<file path="src/rtl/div_seq_if.sv">
// div_seq_if: launch/result bundle between the controller and the
// sequential divider. The controller (master) drives the operands and the
// start request. The divider (slave) returns the handshake, the result
// registers and the status flags.
interface div_seq_if #(
    parameter int W = 8
);
    logic         start;
    logic         sgn;
    logic [W-1:0] a;
    logic [W-1:0] b;
    logic         busy;
    logic         done;
    logic [W-1:0] q;
    logic [W-1:0] r;
    logic         dz;
    logic         ovf;

    modport master (
        output start, sgn, a, b,
        input  busy, done, q, r, dz, ovf
    );

    modport slave (
        input  start, sgn, a, b,
        output busy, done, q, r, dz, ovf
    );
endinterface

</file>
<file path="src/rtl/div_seq.sv">
// div_seq: sequential restoring divider that resolves one quotient bit per
// clock. It supports signed (two's complement) and unsigned operands, and
// flags divide-by-zero and signed overflow.
//
// The dividend-magnitude shift register doubles as the quotient register.
// Each step shifts the next dividend bit out of its top and shifts the new
// quotient bit into its bottom. After W steps it holds |q|.
//
// The CALC state ends with one extra cycle in which the counter is zero.
// That cycle applies the sign correction and loads the result registers.
// A divide by zero uses only this cycle, so its result lands one edge after
// launch.
module div_seq #(
    parameter int W = 8
) (
    input  logic      clk,
    input  logic      rst,
    div_seq_if.slave  bus
);
    localparam int CW = $clog2(W + 1);

    typedef enum logic [1:0] {IDLE, CALC, FIN} state_t;

    state_t        state;
    state_t        state_nx;

    logic [CW-1:0] cnt;
    logic [W-1:0]  rem;
    logic [W-1:0]  dvd;
    logic [W-1:0]  bmag;
    logic [W-1:0]  a_hold;
    logic          neg_q;
    logic          neg_r;
    logic          dz_pend;
    logic          ovf_pend;

    logic [W-1:0]  q_reg;
    logic [W-1:0]  r_reg;
    logic          dz_reg;
    logic          ovf_reg;

    logic          accept;
    logic          a_neg_in;
    logic          b_neg_in;
    logic [W-1:0]  a_mag_in;
    logic [W-1:0]  b_mag_in;
    logic [W:0]    part;
    logic [W:0]    part_sub;
    logic          ge;
    logic [W-1:0]  q_fin;
    logic [W-1:0]  r_fin;

    assign accept   = bus.start && ((state == IDLE) || (state == FIN));
    assign a_neg_in = bus.sgn & bus.a[W-1];
    assign b_neg_in = bus.sgn & bus.b[W-1];
    assign a_mag_in = a_neg_in ? -bus.a : bus.a;
    assign b_mag_in = b_neg_in ? -bus.b : bus.b;

    // The partial remainder is one bit wider than the operands, so the
    // compare and subtract against |b| can never wrap.
    assign part     = {rem, dvd[W-1]};
    assign part_sub = part - {1'b0, bmag};
    assign ge       = (part >= {1'b0, bmag});

    assign q_fin    = neg_q ? -dvd : dvd;
    assign r_fin    = neg_r ? -rem : rem;

    // State register; reset aborts any division in flight.
    always_ff @(posedge clk or negedge rst) begin
        if (!rst) begin
            state <= IDLE;
        end else begin
            state <= state_nx;
        end
    end

    // Next-state logic; FIN accepts a new start exactly like IDLE does.
    always_comb begin
        state_nx = state;
        case (state)
            IDLE: begin
                if (bus.start) begin
                    state_nx = CALC;
                end
            end
            CALC: begin
                if (cnt == '0) begin
                    state_nx = FIN;
                end
            end
            FIN: begin
                state_nx = bus.start ? CALC : IDLE;
            end
            default: begin
                state_nx = IDLE;
            end
        endcase
    end

    // Operand capture, per-cycle restoring step, and result loading.
    always_ff @(posedge clk or negedge rst) begin
        if (!rst) begin
            cnt      <= '0;
            rem      <= '0;
            dvd      <= '0;
            bmag     <= '0;
            a_hold   <= '0;
            neg_q    <= 1'b0;
            neg_r    <= 1'b0;
            dz_pend  <= 1'b0;
            ovf_pend <= 1'b0;
            q_reg    <= '0;
            r_reg    <= '0;
            dz_reg   <= 1'b0;
            ovf_reg  <= 1'b0;
        end else if (accept) begin
            cnt      <= (bus.b == '0) ? '0 : CW'(W);
            rem      <= '0;
            dvd      <= a_mag_in;
            bmag     <= b_mag_in;
            a_hold   <= bus.a;
            neg_q    <= a_neg_in ^ b_neg_in;
            neg_r    <= a_neg_in;
            dz_pend  <= (bus.b == '0);
            ovf_pend <= bus.sgn && (bus.a == {1'b1, {(W-1){1'b0}}}) && (bus.b == '1);
        end else if (state == CALC) begin
            if (cnt != '0) begin
                rem <= ge ? part_sub[W-1:0] : part[W-1:0];
                dvd <= {dvd[W-2:0], ge};
                cnt <= cnt - CW'(1);
            end else if (dz_pend) begin
                q_reg   <= '1;
                r_reg   <= a_hold;
                dz_reg  <= 1'b1;
                ovf_reg <= 1'b0;
            end else begin
                q_reg   <= q_fin;
                r_reg   <= r_fin;
                dz_reg  <= 1'b0;
                ovf_reg <= ovf_pend;
            end
        end
    end

    assign bus.busy = (state == CALC);
    assign bus.done = (state == FIN);
    assign bus.q    = q_reg;
    assign bus.r    = r_reg;
    assign bus.dz   = dz_reg;
    assign bus.ovf  = ovf_reg;
endmodule
</file>
<file path="src/flat_wrapper.sv">
// flat-port wrapper written by rule: the top's interface ports become plain ports
module div_seq_flat 
#(
    parameter int W = 8
)
  (clk, rst, bus_start, bus_sgn, bus_a, bus_b, bus_busy, bus_done, bus_q, bus_r, bus_dz, bus_ovf);
  div_seq_if #(.W(W)) bus_i ();
  input  logic clk;
  input  logic rst;
  input wire logic [$bits(bus_i.start)-1:0] bus_start;
  input wire logic [$bits(bus_i.sgn)-1:0] bus_sgn;
  input wire logic [$bits(bus_i.a)-1:0] bus_a;
  input wire logic [$bits(bus_i.b)-1:0] bus_b;
  output wire logic [$bits(bus_i.busy)-1:0] bus_busy;
  output wire logic [$bits(bus_i.done)-1:0] bus_done;
  output wire logic [$bits(bus_i.q)-1:0] bus_q;
  output wire logic [$bits(bus_i.r)-1:0] bus_r;
  output wire logic [$bits(bus_i.dz)-1:0] bus_dz;
  output wire logic [$bits(bus_i.ovf)-1:0] bus_ovf;
  assign bus_i.start = bus_start;
  assign bus_i.sgn = bus_sgn;
  assign bus_i.a = bus_a;
  assign bus_i.b = bus_b;
  assign bus_busy = bus_i.busy;
  assign bus_done = bus_i.done;
  assign bus_q = bus_i.q;
  assign bus_r = bus_i.r;
  assign bus_dz = bus_i.dz;
  assign bus_ovf = bus_i.ovf;
  div_seq #(.W(W)) u_core (.clk(clk), .rst(rst), .bus(bus_i));
endmodule
</file>
<file path="config.mk">
export PLATFORM = asap7
export DESIGN_NAME = div_seq_flat
export DESIGN_NICKNAME = d
export VERILOG_FILES = /design/src/rtl/div_seq_if.sv /design/src/rtl/div_seq.sv /design/src/flat_wrapper.sv
export SDC_FILE = /design/constraint.sdc
export NUM_CORES = 1
export LEC_CHECK = 0
export BUFFER_PORTS_ARGS = -buffer_cell BUFx2_ASAP7_75t_R
export CAP_MARGIN = 20
export CELL_PAD_IN_SITES_DETAIL_PLACEMENT = 1
export CELL_PAD_IN_SITES_GLOBAL_PLACEMENT = 2
export CORE_MARGIN = 2.5
export CORE_UTILIZATION = 40
export CORNER = BC
export CTS_CLUSTER_SIZE = 12
export DETAILED_ROUTE_END_ITERATION = 10
export PLACE_DENSITY_LB_ADDON = 0.05
export SYNTH_ARGS = -nofsm -noshare
export SYNTH_HDL_FRONTEND = slang
export SYNTH_SLANG_ARGS = --single-unit
</file>
<file path="constraint.sdc">
# times in ps, capacitances in fF
create_clock -name clk -period 295 [get_ports clk]
set_clock_uncertainty 10 [all_clocks]
set_input_delay 14.75 -clock clk [delete_from_list [all_inputs] [get_ports clk]]
set_output_delay 14.75 -clock clk [all_outputs]
set_load 2 [all_outputs]
</file>
# == Word level (Yosys, flattened, before mapping) ==
# Cells that the tools add are included.
# totals
register_bits,60
wordCells,68
input_bits,20
output_inout_bits,20
# classes
bitwise,5
add_sub_neg,6
n_mux,23
eq_ne,6
reduce_logical,13
magnitude_cmp,1
# ops
op,count
8-bit two-way mux,13
8-bit negation,4
8-bit == test (second input constant),2
4-bit two-way mux,4
9-bit by 8-bit >= comparator with 1-bit output,1
8-bit zero test,1
8-bit subtractor,1
2-bit one-hot mux with 3 select lines,1
4-bit zero test,1
2-bit two-way mux,2
2-bit AND reduction,2
2-bit nonzero test,2
4-bit nonzero test,1
4-bit by 1-bit subtractor with 4-bit output (second input constant),1
1-bit logical AND,3
1-bit two-way mux,3
3-bit AND reduction,1
1-bit AND,2
2-bit by 1-bit == test with 1-bit output (second input constant),1
2-bit == test (second input constant),1
2-bit zero test,1
2-bit by 1-bit inequality test with 1-bit output (second input constant),1
2-bit inequality test (second input constant),1
1-bit NOT,2
other kinds (2),2

# == Logic depth before layout (Yosys ltp) ==
# Gate-level depths: netlist of the first run.
# depth
depth_word,5
ltp_mapped,10
depth_no_buf,9

# == Worst setup path before layout of the first run ==
# No wires, ideal clock.
# synth_timing
path_type,reg2reg
start,register u_core.rem[3]
end,register u_core.rem[6]
t_required_ps,279.3
setup_time_ps,5.7
n_path_buf,1
setup_slack_ps,48.2
synth_period_minus_slack_ps,246.8
path_stages_with_launch,9
t_arrival_ps,231.1
path_cell_list,DFFASRHQNx1 -> INVx1 -> OR2x2 -> AOI221x1 -> AO31x2 -> AO32x2 -> BUFx6f -> OR3x1 -> AO32x1
# synth_between
elab_chain_cells,5
word_cells_on_any_way,6
classes_between,add/sub (1); order compare (1); mux (4)
# synth_lines
item,line_no,rtl
"start, declared",div_seq.sv:28,logic [W-1:0] rem;
"start signal, assigned",div_seq.sv:128,rem <= ge ? part_sub[W-1:0] : part[W-1:0];
8-bit subtractor or 9-bit by 8-bit >= comparator with 1-bit output (tied branches),"div_seq.sv:62, div_seq.sv:63",
8-bit two-way mux *,div_seq.sv:128,
8-bit two-way mux *,div_seq.sv:127,if (cnt != '0) begin
8-bit two-way mux *,div_seq.sv:126,end else if (state == CALC) begin
8-bit two-way mux *,div_seq.sv:116,end else if (accept) begin
# Every way passes the cells marked *; elsewhere a longest branch is shown, timed or not. The select of a mux whose other input is x is not followed.
# A chain may end at the register's enable or synchronous reset.

# == Worst setup path after layout of the first run ==
# layout_timing
start,register u_core.rem[3]
end,register u_core.rem[2]
# layout_between
elab_chain_cells,5
# layout_lines
item,line_no,rtl
9-bit by 8-bit >= comparator with 1-bit output,div_seq.sv:63,"assign ge = (part >= {1'b0, bmag});"
8-bit two-way mux,div_seq.sv:128,
8-bit two-way mux,div_seq.sv:127,
8-bit two-way mux,div_seq.sv:126,
8-bit two-way mux,div_seq.sv:116,
# No other way between the ends. The select of a mux whose other input is x is not followed.

==> results of run 1 <==
[report_power, final]
group	total (mW)	switching (mW)	internal (mW)
combinational	1.31	0.634	0.678
sequential	0.692	0.176	0.516
clock	0.233	0.130	0.103
[cell usage after synthesis (2+ instances only)]
master and instances:
NOR2x1 20, BUFx6f 4, OA21x2 15, XNOR2x2 28, BUFx3 3, XOR2x2 7, NAND2x1 23, AO21x1 31
BUFx4f 3, AOI22x1 5, AO32x1 8, AND3x1 23, OR2x2 5, DFFASRHQNx1 60, AND4x1 8, INVx1 46
OA211x2 18, AND2x2 13, OR3x1 16, AOI21x1 11, AO221x1 5, XNOR2x1 4, BUFx2 17, INVx2 2
OAI21x1 13, MAJx2 2, OA31x2 2
[per-layer routing]
metal / global-route usage / share of wire / vias to the layer above
M1: - / - / 1567
M2: 0.128 / 0.40 / 2376
M3: 0.114 / 0.49 / 170
M4: 0.0238 / 0.093 / 28
M5: 0.0153 / 0.022 / 0
M6: 0 / 0 / 0
M7: 0 / 0 / -
[layout by cell type (no fill, tap or decap), types with 11 or more instances in the layout]
cell type and n:
AND2x2 13, AND3x1 23, AO21x1 31, AOI21x1 11, BUFx2 76, DFFASRHQNx1 60, INVx1 46, NAND2x1 23
NOR2x1 20, OA211x2 18, OA21x2 15, OAI21x1 13, OR3x1 16, TIEHIx1 60, XNOR2x2 28
[kinds of logic after synthesis]
group	count (synthesis)	synth area share
compound gates	116	0.232
simple gates	111	0.174
buf+inv	75	0.0795
flops	60	0.396
xor+xnor	39	0.110
fa+ha+maj	3	0.00813
other cells	1	0.000762
[stage by stage]
| stage | utilization | worst slack, ps | std cells | hold WS, ps |
|---|---|---|---|---|
| 2_1_floorplan | - | 48.2 | 464 | -12.2 |
| 3_3_place_gp | 0.460 | 37.6 | 571 | 23.7 |
| 3_5_place_dp | 0.460 | 32.9 | 571 | 23.9 |
| 4_1_cts | 0.490 | 29.0 | 622 | 0.395 |
| 5_1_grt | 0.490 | 21.9 | 623 | 1.10 |
| 6_report | 0.490 | 28.2 | 623 | 1.82 |
[layout make-up]
| class | instances | area, µm² |
|---|---|---|
| Inverter | 48 | 2.13 |
| Tie cell | 60 | 2.62 |
| Fill cell | 977 | 70.6 |
| Timing Repair Buffer | 84 | 6.25 |
| Clock inverter | 5 | 0.437 |
| Sequential cell | 60 | 22.7 |
| Clock buffer | 11 | 1.17 |
| Multi-Input combinational cell | 269 | 30.1 |
| Tap cell | 86 | 2.51 |
[worst max-delay path, delay by kind of cell (launching register included)]
family                 cells  cell delay, ps
AO/OA/AOI/OAI              4              99
flip-flops                 1              61
AND/OR/NAND/NOR            2              56
buffers and inverters      1              30
[worst paths after layout]
check	start	end	slack, ps	cells after the start
worst max-delay path	u_core.rem[3]	u_core.rem[2]	28	7
worst min-delay path	bus_b[7]	u_core.dz_pend	2	4
worst max register to register	u_core.rem[3]	u_core.rem[2]	28	7
worst min register to register	u_core.bus.ovf	u_core.bus.ovf	28	1
max in group asynchronous	rst	u_core.cnt[1]	222	2
min in group asynchronous	rst	u_core.bus.r[3]	6	2
[what timing repair did]
item | CTS | global route
resized for setup | 0 | 0
hold endpoints to repair | 24 | 2
hold buffers | 35 | 1
==> impl_metrics.json, run 1 <==
{
  "cts_tree": "built",
  "p_per_area_mw_per_mm2": 32900,
  "die_h_um": 17.0,
  "rsz0062_at_grt": "no",
  "die_area_um2": 288,
  "yosysWarnings": 1,
  "syn_to_final_growth_pct": 18.3,
  "path_max_fanout": 15,
  "final_nets": 553,
  "htreeDepth": 3,
  "leakagePower_nw": 34.9,
  "crit_path_start_kind": "register",
  "grt_pass1_wl_mm": 2.11,
  "end_kind": "register",
  "dp_hpwl_um": 981,
  "synth_top_area_cell": "DFFASRHQNx1",
  "yosysSeqAreaShare": 0.396,
  "track_usage": 0.0578,
  "drv_slew": 0,
  "dr.pass1.iters": 4,
  "worstSkewPairLatency_ps": 48,
  "grt_pass1_vias": 3974,
  "synth-async-reset-ratio": 1.00,
  "finalCritPeriodShare": 0.904,
  "via_count": 4141,
  "gp_congestion": 0.537,
  "peakVddDrop_mv": 8.21,
  "cts_root_buf": "BUFx4",
  "ys_types": 40,
  "dpl_cell_area_um2": 63.7,
  "slowest_stage": "DFFASRHQNx1",
  "setup_viol": 0,
  "m4_length_um": 125,
  "portBuffers": 39,
  "num_io_pins": 40,
  "min_period_ps": 267,
  "power_mw": 2.24,
  "crit_path_cell_trace": "INVx1 > OR2x2 > AOI221x1 > AO31x2 > AO32x2 > OR3x1 > AO32x1",
  "crit_type": "register to register",
  "drtIter0Drc": 129,
  "core_area_um2": 139,
  "syn-instance-count": 405,
  "route.m3.wl_um": 650,
  "relSlewSlack": 0.348,
  "cts.clk_slew.worst_paths_ps": 17,
  "grt_start_max_net_pins": 61,
  "row_count": 43,
  "max_stage_delay_ps": 61,
  "cts_made_buffers": 9,
  "worst_slew_pin_slew_ps": 209,
  "clk_path_buf_depth": 2,
  "ys_ff_latch": 60,
  "synthFlopType": "DFFASRHQNx1",
  "min-delay-path-class": "input port to register",
  "outcome": "completed",
  "finish.instance_area_um2": 67.9,
  "hold_viol_final": 0,
  "syn-cell-area_um2": 57.4,
  "drcViolationCount": 0,
  "antenna_cells": 0,
  "postCtsSetupBuffers": 0,
  "synth_top_area_frac": 0.396,
  "worstPathRequired_ps": 327,
  "cts.sinks": 60,
  "wl_m2_um": 532,
  "cp.arrival_ps": 299,
  "ant_nets": 0,
  "start_util": 0.414,
  "overflow": 0,
  "dieWidth_um": 17.0,
  "fin_tns_setup_ps": 0,
  "drt-vias-per-instance": 6.65,
  "routed_wl_mm": 1.34,
  "layout-drive-gt1-share": 0.369,
  "maxClockFrequency_mhz": 3750,
  "drv_cap": 0,
  "synth_area_per_cell_um2": 0.142,
  "wl_per_cell_um": 2.15,
  "synth.area.top_cells": "DFFASRHQNx1 40%, XNOR2x2 7.8%, AO21x1 4.7%"
}
Note: power is estimated with default switching activity, not from simulation.
==> run 2, diff against run 1 <==
--- a/config.mk
+++ b/config.mk
@@ -10,7 +10,7 @@
 export CELL_PAD_IN_SITES_DETAIL_PLACEMENT = 1
 export CELL_PAD_IN_SITES_GLOBAL_PLACEMENT = 2
 export CORE_MARGIN = 2.5
-export CORE_UTILIZATION = 40
+export CORE_UTILIZATION = 37
 export CORNER = BC
 export CTS_CLUSTER_SIZE = 12
 export DETAILED_ROUTE_END_ITERATION = 10
==> constraint.sdc (replaced) <==
# times in ps, capacitances in fF
create_clock -name clk -period 220 [get_ports clk]
set_clock_uncertainty 10 [all_clocks]
set_input_delay 11 -clock clk [delete_from_list [all_inputs] [get_ports clk]]
set_output_delay 11 -clock clk [all_outputs]
set_load 2 [all_outputs]
==> impl_metrics.json, run 2 (synthesis gave the netlist of run 1 again) <==
{
  "timing.rr.end": "u_core.rem[3]",
  "min-delay-path-class": "input port to register",
  "reg2reg_from": "u_core.bmag[0]",
  "drv_slew": 0,
  "final_nets": 618,
  "fin_ws_ps": -15.3,
  "cts_tree": "built",
  "ant_nets": 0,
  "min_period_ps": 235,
  "final_cell_mix": "86 x BUFx2, 60 x DFFASRHQNx1, 60 x TIEHIx1, 58 x BUFx3, 42 x INVx1",
  "p_per_area_mw_per_mm2": 45000,
  "antenna_cells": 0,
  "grt_start_max_net_pins": 41,
  "setup_viol": 11,
  "multi_input_area_um2": 30.3,
  "cp.depth": 8,
  "drt-vias-per-instance": 6.48,
  "cp.buffers_inverters": 1,
  "violations": "negative setup slack",
  "die_area_um2": 305,
  "drv_cap": 0,
  "power_mw": 3.34,
  "cp.arrival_ps": 268,
  "portBuffers": 39,
  "crit_path_start_kind": "register",
  "wl_per_cell_um": 2.15,
  "cts.clk_slew.worst_paths_ps": 16,
  "cts_made_buffers": 9,
  "cp_top_family": "compound AO/OA/AOI/OAI gates",
  "crit_type": "register to register",
  "via_count": 4476,
  "routed_wl_mm": 1.49,
  "grt_pass1_vias": 4304,
  "start_util": 0.382,
  "leakagePower_nw": 40.4,
  "hold_viol_final": 0,
  "crit_path_cell_trace": "BUFx3 > XNOR2x2 > AND4x1 > AOI21x1 > AND2x2 > AO32x2 > OR3x1 > AO32x1",
  "r2r.worst_path.cells": 8,
  "hp-start": "bus_a[7]",
  "post-route-util": 0.494,
  "finalCritPeriodShare": 1.07,
  "relSlewSlack": 0.783,
  "peakVddDrop_mv": 7.30,
  "row_count": 45,
  "grt_pass1_wl_mm": 2.31,
  "worstSkewPairLatency_ps": 47,
  "fin_tns_setup_ps": -100,
  "worstPathRequired_ps": 252,
  "max_stage_delay_ps": 44,
  "layout_commonest_cell": "BUFx2",
  "slowest_stage": "DFFASRHQNx1",
  "seqCellArea_um2": 22.7,
  "worst_slew_pin_slew_ps": 69.5,
  "path_max_fanout": 8,
  "dp_hpwl_mm": 1.10,
  "nFillCells": 1059,
  "crit_end": "u_core.rem[3]",
  "htreeDepth": 3,
  "dieWidth_um": 17.5,
  "num_io_pins": 40,
  "dr.pass1.iters": 4,
  "clk_path_buf_depth": 2,
  "rsz0062_at_grt": "yes",
  "end_kind": "register",
  "gp_congestion": 0.537,
  "pre_cts_slack_ps": -23.7,
  "drcViolationCount": 0,
  "rrSetupSlack_ps": -15,
  "overflow": 0,
  "outcome": "complete, but fails checks",
  "cts_root_buf": "BUFx4",
  "core_area_um2": 150,
  "track_usage": 0.0601,
  "maxClockFrequency_mhz": 4250,
  "cts.sinks": 60,
  "syn_to_final_growth_pct": 29.2,
  "layout-drive-gt1-share": 0.446,
  "drtIter0Drc": 88,
  "crit_path_start": "u_core.bmag[0]",
  "die_h_um": 17.5
}
## run 2: cell count changes in the layout (fill, tap and decap cells not counted), sizes merged
cell and change:
BUF +65, AO32 +1, INV -2
## run 2: how the worst min path moves through the flow
stage                     slack [ps]  cells after the start               end
final                              1                      4      u_core.neg_r
after global routing             0.8                      4    u_core.bmag[6]
after CTS                       0.02                      4      u_core.neg_r
after detailed placement          13                      1   u_core.bus.r[5]
after global placement            13                      1   u_core.bus.r[5]
after floorplan                  -16                      0  u_core.a_hold[0]
## run 2: through the flow
stage | area (µm²) | std cells | hold slack (ps)
5_1_grt | 74.2 | 691 | 0.776
2_1_floorplan | 60.1 | 464 | -15.9
3_3_place_gp | 68.0 | 620 | 13.2
4_1_cts | 74.0 | 689 | 0.0165
3_5_place_dp | 68.0 | 620 | 13.1
6_report | 74.2 | 691 | 1.43
## run 2: what timing repair did
item	4_1_cts	5_1_grt
hold buffers	47	0
gates cloned	1	0
pin swaps	19	10
setup buffers	6	2
setup endpoints to repair	11	12
hold endpoints to repair	44	0
gates resized for setup	3	1
## run 2: tightest hold or removal path: stages
cell	delay, ps
BUFx2	10
BUFx2	21
AND3x1	15
AO21x1	12
## run 2: metal layers
metal	global-route usage	up-vias	routed length (µm)
M7	0	-	0
M2	0.134	2559	604
M4	0.0192	37	105
M3	0.120	178	733
M1	-	1702	-
M6	0	0	0
M5	0.0180	0	44
## run 2: power by group
part,internal (mW),switching (mW),total [mW]
logic,1.13,0.997,2.13
registers,0.691,0.176,0.867
clock network,0.176,0.166,0.341
total,2.00,1.34,3.34
## run 2: layout make-up
type / count / share of cell area
Multi-Input combinational cell: 270 / 0.409
Sequential cell: 60 / 0.307
Timing Repair Buffer: 148 / 0.161
Tap cell: 90 / 0.0354
Tie cell: 60 / 0.0354
Inverter: 48 / 0.0295
Clock buffer: 12 / 0.0202
Clock inverter: 3 / 0.00315
==> run 3, diff against run 2 <==
--- a/config.mk
+++ b/config.mk
@@ -9,12 +9,14 @@
 export CAP_MARGIN = 20
 export CELL_PAD_IN_SITES_DETAIL_PLACEMENT = 1
 export CELL_PAD_IN_SITES_GLOBAL_PLACEMENT = 2
-export CORE_MARGIN = 2.5
+export CORE_MARGIN = 1.2
 export CORE_UTILIZATION = 37
 export CORNER = BC
 export CTS_CLUSTER_SIZE = 12
 export DETAILED_ROUTE_END_ITERATION = 10
+export HOLD_SLACK_MARGIN = 3.0
 export PLACE_DENSITY_LB_ADDON = 0.05
+export SKIP_CTS_REPAIR_TIMING = 1
 export SYNTH_ARGS = -nofsm -noshare
 export SYNTH_HDL_FRONTEND = slang
 export SYNTH_SLANG_ARGS = --single-unit
==> impl_metrics.json, run 3 (synthesis gave the netlist of run 1 again) <==
{
  "cts_root_buf": "BUFx4",
  "routed_wl_mm": 1.42,
  "grt_pass1_vias": 4102,
  "hp-start": "bus_b[0]",
  "path_max_fanout": 8,
  "p_per_area_mw_per_mm2": 44700,
  "violations": "negative setup slack",
  "clk_path_buf_depth": 2,
  "min_period_ps": 237,
  "drv_slew": 0,
  "layout_commonest_cell": "BUFx2",
  "die_h_um": 14.9,
  "portBuffers": 39,
  "min_delay_path_depth": 5,
  "drtIter0Drc": 76,
  "syn_to_final_growth_pct": 29.9,
  "end_kind": "register",
  "drt-vias-per-instance": 6.53,
  "reg2reg_from": "u_core.bmag[0]",
  "r2r.worst_path.cells": 8,
  "peakVddDrop_mv": 7.25,
  "crit_path_start_kind": "register",
  "start_util": 0.382,
  "num_io_pins": 40,
  "finish.instance_area_um2": 74.6,
  "grt_start_max_net_pins": 61,
  "dp.cells": 620,
  "ant_nets": 0,
  "dr.pass1.iters": 4,
  "cts_tree": "built",
  "drv_cap": 0,
  "worst_slew_pin_slew_ps": 215,
  "post-route-util": 0.496,
  "fin_ws_ps": -17.4,
  "cts.clk_slew.worst_paths_ps": 16,
  "htreeDepth": 3,
  "min-delay-path-class": "input port to register",
  "wl_per_cell_um": 2.03,
  "crit_type": "register to register",
  "timing.rr.end": "u_core.rem[2]",
  "cts.sinks": 60,
  "die_area_um2": 221,
  "dieWidth_um": 14.9,
  "row_count": 45,
  "final_nets": 624,
  "cts_made_buffers": 9,
  "final_cell_mix": "93 x BUFx2, 60 x DFFASRHQNx1, 60 x TIEHIx1, 59 x BUFx3, 42 x INVx1",
  "pre_cts_slack_ps": -19.6,
  "via_count": 4557,
  "dpl_cell_area_um2": 68.0,
  "grt_pass1_wl_mm": 2.10,
  "worstSkewPairLatency_ps": 47,
  "instances_no_fill": 698,
  "dp_hpwl_mm": 1.01,
  "rsz0062_at_grt": "yes",
  "holdPathEnd": "u_core.bmag[0]",
  "fin_tns_setup_ps": -122,
  "rrSetupSlack_ps": -17,
  "outcome": "complete, but fails checks",
  "track_usage": 0.0743,
  "overflow": 0,
  "gp_congestion": 0.548,
  "finalCritPeriodShare": 1.08,
  "relSlewSlack": 0.327,
  "layout-drive-gt1-share": 0.452,
  "maxClockFrequency_mhz": 4210,
  "setup_viol": 10,
  "nFillCells": 1065,
  "antenna_cells": 0,
  "leakagePower_nw": 40.6,
  "cp.arrival_ps": 270,
  "core_area_um2": 150,
  "worstPathRequired_ps": 253,
  "drcViolationCount": 0,
  "hold_viol_final": 0
}
==> run 3: changes by cell type in the layout (fill, tap and decap cells not counted), sizes merged <==
cell  before  now
BUF      160  166
INV       51   52
==> run 3: through the flow <==
step	total power, mW	hold slack, ps
CTS	3.23	-32.3
detailed placement	2.89	20.3
floorplan	2.46	-15.9
finish	3.34	4.32
global placement	2.87	19.9
global route	3.47	3.47
==> run 3: worst max-delay path by stage <==
stage	start	end	slack (ps)	cells after the start
floorplan	u_core.rem[4]	u_core.rem[6]	-18	8
global placement	u_core.bmag[0]	u_core.rem[2]	-17	8
detailed placement	u_core.rem[5]	u_core.rem[3]	-20	8
CTS	u_core.rem[5]	u_core.rem[2]	-22	8
global route	u_core.bmag[0]	u_core.rem[2]	-22	8
finish	u_core.bmag[0]	u_core.rem[2]	-17	8
==> run 3: layout make-up <==
class                           instances  area (µm²)  share of cell area
Clock buffer                           12        1.46              0.0195
Clock inverter                          4       0.365             0.00489
Inverter                               48        2.20              0.0295
Multi-Input combinational cell        270        30.3               0.406
Sequential cell                        60        22.7               0.305
Tap cell                               90        2.62              0.0352
Tie cell                               60        2.62              0.0352
Timing Repair Buffer                  154        12.3               0.165
==> run 3: power by group <==
part           total (mW)  internal, mW  switching (mW)  leakage (nW)
Combinational        2.12          1.14           0.984          32.2
Sequential          0.866         0.692           0.174          6.96
Clock               0.352         0.176           0.176          1.46
==> run 3: critical path, stage by stage, from the launching register on <==
cell,delay [ps]
DFFASRHQNx1,44
BUFx3,18
XNOR2x2,21
AND4x1,24
AOI21x1,14
AND2x2,20
AO32x2,37
OR3x1,23
AO32x1,21
==> run 3: metal layers <==
layer	part of all wire	global-route usage	wire length [µm]
M2	0.41	0.174	585
M3	0.50	0.147	706
M4	0.059	0.0172	83
M5	0.029	0.0240	41
M6	0	0	0
M7	0	0	0
